File: config.mk
export PLATFORM = ihp-sg13g2
export DESIGN_NAME = timer_counter
export DESIGN_NICKNAME = d
export VERILOG_FILES = /design/src/rtl/timer_counter.sv
export SDC_FILE = /design/constraint.sdc
export NUM_CORES = 1
export LEC_CHECK = 0
export ABC_AREA = 0
export BUFFER_PORTS_ARGS = -buffer_cell sg13g2_buf_2
export CAP_MARGIN = 20
export CORE_ASPECT_RATIO = 1.5
export CORE_MARGIN = 25
export CORE_UTILIZATION = 55
export DETAILED_ROUTE_END_ITERATION = 7
export PLACE_DENSITY = 0.78
export SLEW_MARGIN = 20
export SYNTH_ARGS = -nofsm -noshare
export SYNTH_HDL_FRONTEND = slang
export SYNTH_SLANG_ARGS = --single-unit
export TNS_END_PERCENT = 20
File: constraint.sdc
create_clock -name clk -period 3 [get_ports clk]
set_input_delay 0.6 -clock clk [delete_from_list [all_inputs] [get_ports clk]]
set_output_delay 0.6 -clock clk [all_outputs]
set_load 0.05 [all_outputs]
File: src/rtl/timer_counter.sv
// Memory-mapped countdown timer: CTRL/PRESET/COUNT registers on the CPU data bus,
// raising an interrupt request when a programmed count expires.
module timer_counter #(
    parameter int COUNT_W = 32
) (
    input  logic        clk,
    input  logic        reset,
    input  logic [1:0]  addr,
    input  logic        we,
    input  logic [31:0] wdata,
    output logic [31:0] rdata,
    output logic        irq
);

    typedef enum logic [1:0] {
        ST_IDLE = 2'd0,
        ST_LOAD = 2'd1,
        ST_CNT  = 2'd2,
        ST_INT  = 2'd3
    } state_t;

    localparam logic [1:0] ADDR_CTRL   = 2'd0;
    localparam logic [1:0] ADDR_PRESET = 2'd1;
    localparam logic [1:0] ADDR_COUNT  = 2'd2;
    localparam logic [1:0] MODE_AUTO   = 2'b01;

    state_t               state_r, state_s;
    logic [3:0]           ctrl_r, ctrl_s;
    logic [COUNT_W-1:0]   preset_r, preset_s;
    logic [COUNT_W-1:0]   count_r, count_s;
    logic                 irq_flag_r, irq_flag_s;
    logic                 irq_r;

    // Next-state and register-update logic; a CTRL write overrides the FSM.
    always_comb begin
        state_s    = state_r;
        ctrl_s     = ctrl_r;
        preset_s   = preset_r;
        count_s    = count_r;
        irq_flag_s = irq_flag_r;
        if (we && (addr == ADDR_CTRL)) begin
            ctrl_s     = wdata[3:0];
            irq_flag_s = 1'b0;
            state_s    = ST_IDLE;
        end else begin
            if (we && (addr == ADDR_PRESET)) begin
                preset_s = wdata[COUNT_W-1:0];
            end else begin
                preset_s = preset_r;
            end
            case (state_r)
                ST_IDLE: begin
                    if (ctrl_r[0]) begin
                        state_s = ST_LOAD;
                    end else begin
                        state_s = ST_IDLE;
                    end
                end
                ST_LOAD: begin
                    // Uses the registered PRESET, so a same-cycle write lands next time.
                    count_s = preset_r;
                    state_s = ST_CNT;
                end
                ST_CNT: begin
                    if (!ctrl_r[0]) begin
                        state_s = ST_IDLE;
                    end else if (count_r > COUNT_W'(1)) begin
                        count_s = count_r - COUNT_W'(1);
                    end else begin
                        count_s    = '0;
                        irq_flag_s = 1'b1;
                        state_s    = ST_INT;
                    end
                end
                ST_INT: begin
                    state_s = ST_IDLE;
                    if (ctrl_r[2:1] == MODE_AUTO) begin
                        irq_flag_s = 1'b0;
                    end else begin
                        ctrl_s[0] = 1'b0;
                    end
                end
                default: begin
                    state_s = ST_IDLE;
                end
            endcase
        end
    end

    // State and register storage with synchronous active-low reset.
    always_ff @(posedge clk) begin
        if (!reset) begin
            state_r    <= ST_IDLE;
            ctrl_r     <= 4'd0;
            preset_r   <= '0;
            count_r    <= '0;
            irq_flag_r <= 1'b0;
            irq_r      <= 1'b0;
        end else begin
            state_r    <= state_s;
            ctrl_r     <= ctrl_s;
            preset_r   <= preset_s;
            count_r    <= count_s;
            irq_flag_r <= irq_flag_s;
            irq_r      <= irq_flag_s & ctrl_s[3];
        end
    end

    // Zero-latency read mux over the register file.
    always_comb begin
        rdata = 32'd0;
        case (addr)
            ADDR_CTRL:   rdata = {28'd0, ctrl_r};
            ADDR_PRESET: rdata = 32'(preset_r);
            ADDR_COUNT:  rdata = 32'(count_r);
            default:     rdata = 32'd0;
        endcase
    end

    assign irq = irq_r;

endmodule

==> results.md, run 1 <==
* Outcome: finished with violations
* Failing checks: fanout limit
* Area of the core at 0.0148 mm^2
* P_sw at 0.000433 W
* Worst setup EP type: primary output
* Vias/cell at 6.37
* I/O Pins at 70
* Switching share of power at 16.6%
* Clk slew on worst S/H paths at 0.03 ns
* Clk pwr share at 43.5%
* Flop-to-flop setup slack at 0.94 ns
* Vias in the first global route at 4,568
* CP startpoint kind: input pin
* First-pass GRT wire length at 30.0 mm
* Tap cells at 0
* Initial antenna violation count at 0
* PostCTS Resize Cnt at 0
* Util after Layout at 68.1%
* CP most frequent cell: buf_1
* Height of the chip at 201 um
* Final hold vios at 0
* Leak pwr at 348 nW
* Detail Route Antenna Nets at 0
* Crit path cell chain: buf_2 > nor2b_1 > buf_1 > buf_1 > buf_1 > a22oi_1 > inv_1 > buf_2
* Total number of vias at 4,762
* Endpoints failing setup at 0
* Die W at 151 um
* Sequential fraction of the synthesis area at 42.0%
* DRC at 0
* Slew at the pin with the worst max-slew slack at 0.404 ns
* DRT iter0 DRCs at 325
* Post-synth top flop: dfrbpq_1
* Slack of the critical path at 0.710 ns
* # clock sinks at 72
* Cell area power density at 258 mW/mm^2
* Power Internal at 0.00217 W
* WHS at 0.319 ns
* RSZ-0062 raised after global routing: no
* Synthesis-to-finish area growth at 19.9%
* Worst EP required at 2.40 ns
* Largest net degree at the start of global routing at 17
* Fin area at 0.0101 mm^2
* Post-DP Area at 0.00928 mm^2
* Root Driver: buf_8
* H-Tree Level Count at 4
* Antenna Cells at 0
* Synthesis-stage register bit count at 72
* GR Overflow Total at 0
* Max incr delay on CP at 0.23 ns
* Gr usage total at 8.88%
* HPWL after detailed placement at 15.0 mm
* Max-slew violations at 0
* Number of fill cells at 748
* Area of the die at 0.0304 mm^2
* Fin Clk Skew at 0.0109 ns
* Min Tclk post-route at 2.29 ns
* Hold buffers post-CTS at 0
* Num CTS Buffers at 17
* Ratio of cells with drive above 1 in the final layout at 14.5%
* Number of max-cap violations at 0
* Hold Crit Class: reg -> reg
* Synth warnings at 1
* Clock tree buffer depth at 2
* Post-Syn Instances at 583
* Setup repair bufs after CTS at 0
* Site row count at 39
* Slowest-stage cell, CP: buf_1
* Distinct cell type count after synthesis at 33
* Mapped Area at 0.00840 mm^2
* Wirelength, routed at 19.2 mm
* TritonRoute pass-1 iters at 5
* Initial Utilization at 56.8%
* Maximum VDD drop at 11.5 mV
* Logic pwr share at 5.3%
* # port buffers at 69
* CP max FO at 8
* Sum Neg Setup Slack at 0 ns
* Post-Place Setup Slack at 0.731 ns
* Final GP Congestion at 0.510
* CP Class: in -> out
* Max-fanout violation count at 1
* F_max at 0.437 GHz
* CTS tree: built
* Period Utilization, post-route at 76.3%
* Max-slew headroom at 83.9%
* Mean area per synthesized cell at 14.4 um^2
* Crit path DAT at 1.69 ns
* NumNets Final at 778
* Reg power frac at 51.1%
* Drt wl/cell at 25.7 um
* Worst skew pair latency at 0.30 ns
## sequential cells by signal, summed over array words and instances (netlist names)
register / cells
state_r: 2
preset_r: 32
count_r: 32
ctrl_r: 4
irq_flag_r: 1
irq: 1
## critical path: cells and delay by family
| kind | cells | cell delay [ns] |
|---|---|---|
| AO/OA/AOI/OAI | 1 | 0.12 |
| buffers and inverters | 6 | 0.87 |
| AND/OR/NAND/NOR | 1 | 0.10 |
## layout make-up
cell class / count / area [um^2] / share of cell area [%]
sequential: 72 / 3530 / 35.0
inverter: 34 / 185 / 1.84
timing repair buffer: 131 / 1080 / 10.7
multi-input combinational: 413 / 3970 / 39.4
tie: 72 / 523 / 5.19
clock buffer: 17 / 749 / 7.44
clock inverter: 8 / 43.5 / 0.432
## cells in the mapped netlist (all sizes together) (20+ instances only)
cell | n | area (um^2)
nor2 | 20 | 152
nor3 | 34 | 381
inv | 34 | 185
and2 | 23 | 209
dfrbpq | 72 | 3530
buf | 63 | 713
nor4 | 21 | 283
a22oi | 45 | 488
a21oi | 68 | 617
o21ai | 54 | 490
nand2 | 60 | 443
nand3 | 41 | 372
## worst paths after layout
path / end / from / cells past startpoint
hold / removal: ctrl_r[1] / ctrl_r[1] / 2
setup / recovery: rdata[8] / addr[0] / 8
setup reg to reg: count_r[22] / count_r[13] / 9
hold reg to reg: ctrl_r[1] / ctrl_r[1] / 2
## routing by layer
metal | GRT usage, % | routed length, um
Metal5 | 0 | 10
Metal4 | 0.547 | 1480
Metal3 | 11.8 | 7470
Metal2 | 24.7 | 10300
## layout by cell type, fill, tap and decap left out, drive strengths merged
cell / n
o21ai: 54
nand3b: 3
inv: 42
or4: 3
nor3: 34
tiehi: 72
nor2: 20
nand2b: 3
buf: 148
a21oi: 68
nor2b: 10
or2: 8
a21o: 4
and4: 1
nand4: 3
or3: 4
a221oi: 3
and2: 23
and3: 5
a22oi: 45
nand2: 60
nor4: 21
dfrbpq: 72
nand3: 41
## stage by stage
step                      power [W]  instances
after detailed placement    0.00148        722
after global placement      0.00147        722
after floorplan             0.00144        654
final                       0.00260        747
after CTS                   0.00262        747
after global routing        0.00268        747
## power groups by stage
stage               registers [W]  clock network [W]  logic (W)
global placement          0.00134                  0   0.000130
detailed placement        0.00134                  0   0.000134
global route              0.00133            0.00120   0.000151
floorplan                 0.00134                  0   0.000103
finish                    0.00133            0.00113   0.000138
CTS                       0.00133            0.00115   0.000135
## cells by family (layout without fill, tap and decap cells)
kind of cell           after synthesis  in the layout  share of synthesized area (%)
AND/OR/NAND/NOR                    239            239                           27.1
AO/OA/AOI/OAI                      174            174                           20.1
buffers and inverters               97            190                           10.7
flip-flops                          72             72                           42.0
other                                1             72                         0.0864
No activity file was read; power rests on OpenSTA's default activity.
==> run 2, diff against run 1 <==
==> constraint.sdc (replaced) <==
create_clock -name clk -period 2.14 [get_ports clk]
set_input_delay 0.428 -clock clk [delete_from_list [all_inputs] [get_ports clk]]
set_output_delay 0.428 -clock clk [all_outputs]
set_load 0.05 [all_outputs]
==> results.md, run 2 (synthesized netlist as in run 1, its figures left out) <==
* Wirelength, routed at 19.1 mm
* Clock tree buffer depth at 2
* Drt wl/cell at 25.2 um
* Vias in the first global route at 4,555
* Final hold vios at 0
* Total number of vias at 4,708
* Util after Layout at 68.7%
* Failing checks: fanout limit
* # port buffers at 69
* CTS tree: built
* RSZ-0062 raised after global routing: no
* Max incr delay on CP at 0.33 ns
* Initial Utilization at 56.8%
* Max-slew violations at 0
* Area of the core at 0.0148 mm^2
* Largest regs: count_r x32, preset_r x32, ctrl_r x4
* GR Overflow Total at 0
* Slew at the pin with the worst max-slew slack at 0.385 ns
* Endpoints failing setup at 0
* Height of the chip at 201 um
* Crit path DAT at 1.96 ns
* Antenna Cells at 0
* Worst skew pair latency at 0.30 ns
* Max-fanout violation count at 1
* Gr usage total at 8.82%
* F_max at 0.557 GHz
* DRC at 0
* PostCTS Resize Cnt at 0
* Initial antenna violation count at 0
* Hold Crit Class: in -> reg
* # clock sinks at 72
* First-pass GRT wire length at 30.0 mm
* Sum Neg Setup Slack at 0 ns
* TritonRoute pass-1 iters at 5
* Maximum VDD drop at 3.59 mV
* Most common cell after layout, fill and taps aside: buf_2
* Hold buffers post-CTS at 0
* Tap cells at 0
* Num CTS Buffers at 17
* Slowest-stage cell, CP: nor4_1
* Synthesis-to-finish area growth at 20.9%
* I/O Pins at 70
* Commonest cells after routing, fill and taps aside: 74 x buf_2, 72 x dfrbpq_1, 72 x tiehi
* Site row count at 39
* CP startpoint kind: register
* Area of the die at 0.0304 mm^2
* Cell area power density at 360 mW/mm^2
* Vias/cell at 6.22
* Die W at 151 um
* Root Driver: buf_8
* Period Utilization, post-route at 83.8%
* Worst EP required at 2.31 ns
* Min Tclk post-route at 1.79 ns
* DRT iter0 DRCs at 353
* Max-slew headroom at 84.6%
* Worst setup EP type: register
* Setup repair bufs after CTS at 0
* Largest net degree at the start of global routing at 17
* Ratio of cells with drive above 1 in the final layout at 14.8%
* Leak pwr at 336 nW
* Fin Clk Skew at 0.00667 ns
* Detail Route Antenna Nets at 0
* Crit path cell chain: nor4_1 > nand4_1 > nor3_2 > nor2_2 > buf_1 > a22oi_1 > o21ai_1
* NumNets Final at 788
* CP Class: reg -> reg
* Outcome: finished with violations
* Number of max-cap violations at 0
* H-Tree Level Count at 4
* CP max FO at 8
* Final GP Congestion at 0.517
* Number of fill cells at 794
* HPWL after detailed placement at 15.0 mm
* Clk slew on worst S/H paths at 0.03 ns
## run 2: report_power, final
part           switching [W]  total, W  internal, W
Clock               0.000467   0.00160      0.00113
Sequential         0.0000140   0.00187      0.00185
Combinational       0.000132  0.000196    0.0000639
## run 2: cell type report
type,count,area (um^2),area share (%)
Inverter,34,185,1.82
Multi-Input combinational cell,413,3970,39.1
Sequential cell,72,3530,34.7
Timing Repair Buffer,141,1160,11.5
Clock inverter,8,43.5,0.429
Clock buffer,17,749,7.38
Tie cell,72,523,5.14
## run 2: through the flow
stage          power [W]  instances  area (um^2)  setup slack [ns]  hold WS [ns]
2_1_floorplan    0.00202        654         8920             0.486         0.283
3_5_place_dp     0.00207        732         9370             0.362         0.303
5_1_grt          0.00376        757        10200             0.185         0.291
3_3_place_gp     0.00207        732         9370             0.420         0.301
4_1_cts          0.00368        757        10200             0.356         0.287
6_report         0.00366        757        10200             0.346         0.305
## run 2: critical path: cells and delay by family (launching register included)
family,cells,cell delay [ns]
AO/OA/AOI/OAI,2,0.23
buffers and inverters,1,0.18
flip-flops,1,0.22
AND/OR/NAND/NOR,4,1.01
## run 2: final timing paths
path	start	endpoint	slack (ns)	cells past startpoint
worst max-delay path	count_r[13]	count_r[26]	0.35	7
worst min-delay path	wdata[5]	preset_r[5]	0.31	3
worst max register to register	count_r[13]	count_r[26]	0.35	7
worst min register to register	ctrl_r[1]	ctrl_r[1]	0.31	2
## run 2: layer usage
layer / vias to the layer above / global-route usage, % / wire length [um] / share of wire, %
Metal5: - / 0 / 0 / 0
Metal4: 0 / 0.608 / 1430 / 7.5
Metal1: 2387 / - / - / -
Metal2: 2109 / 24.0 / 10200 / 53
Metal3: 212 / 12.1 / 7440 / 39
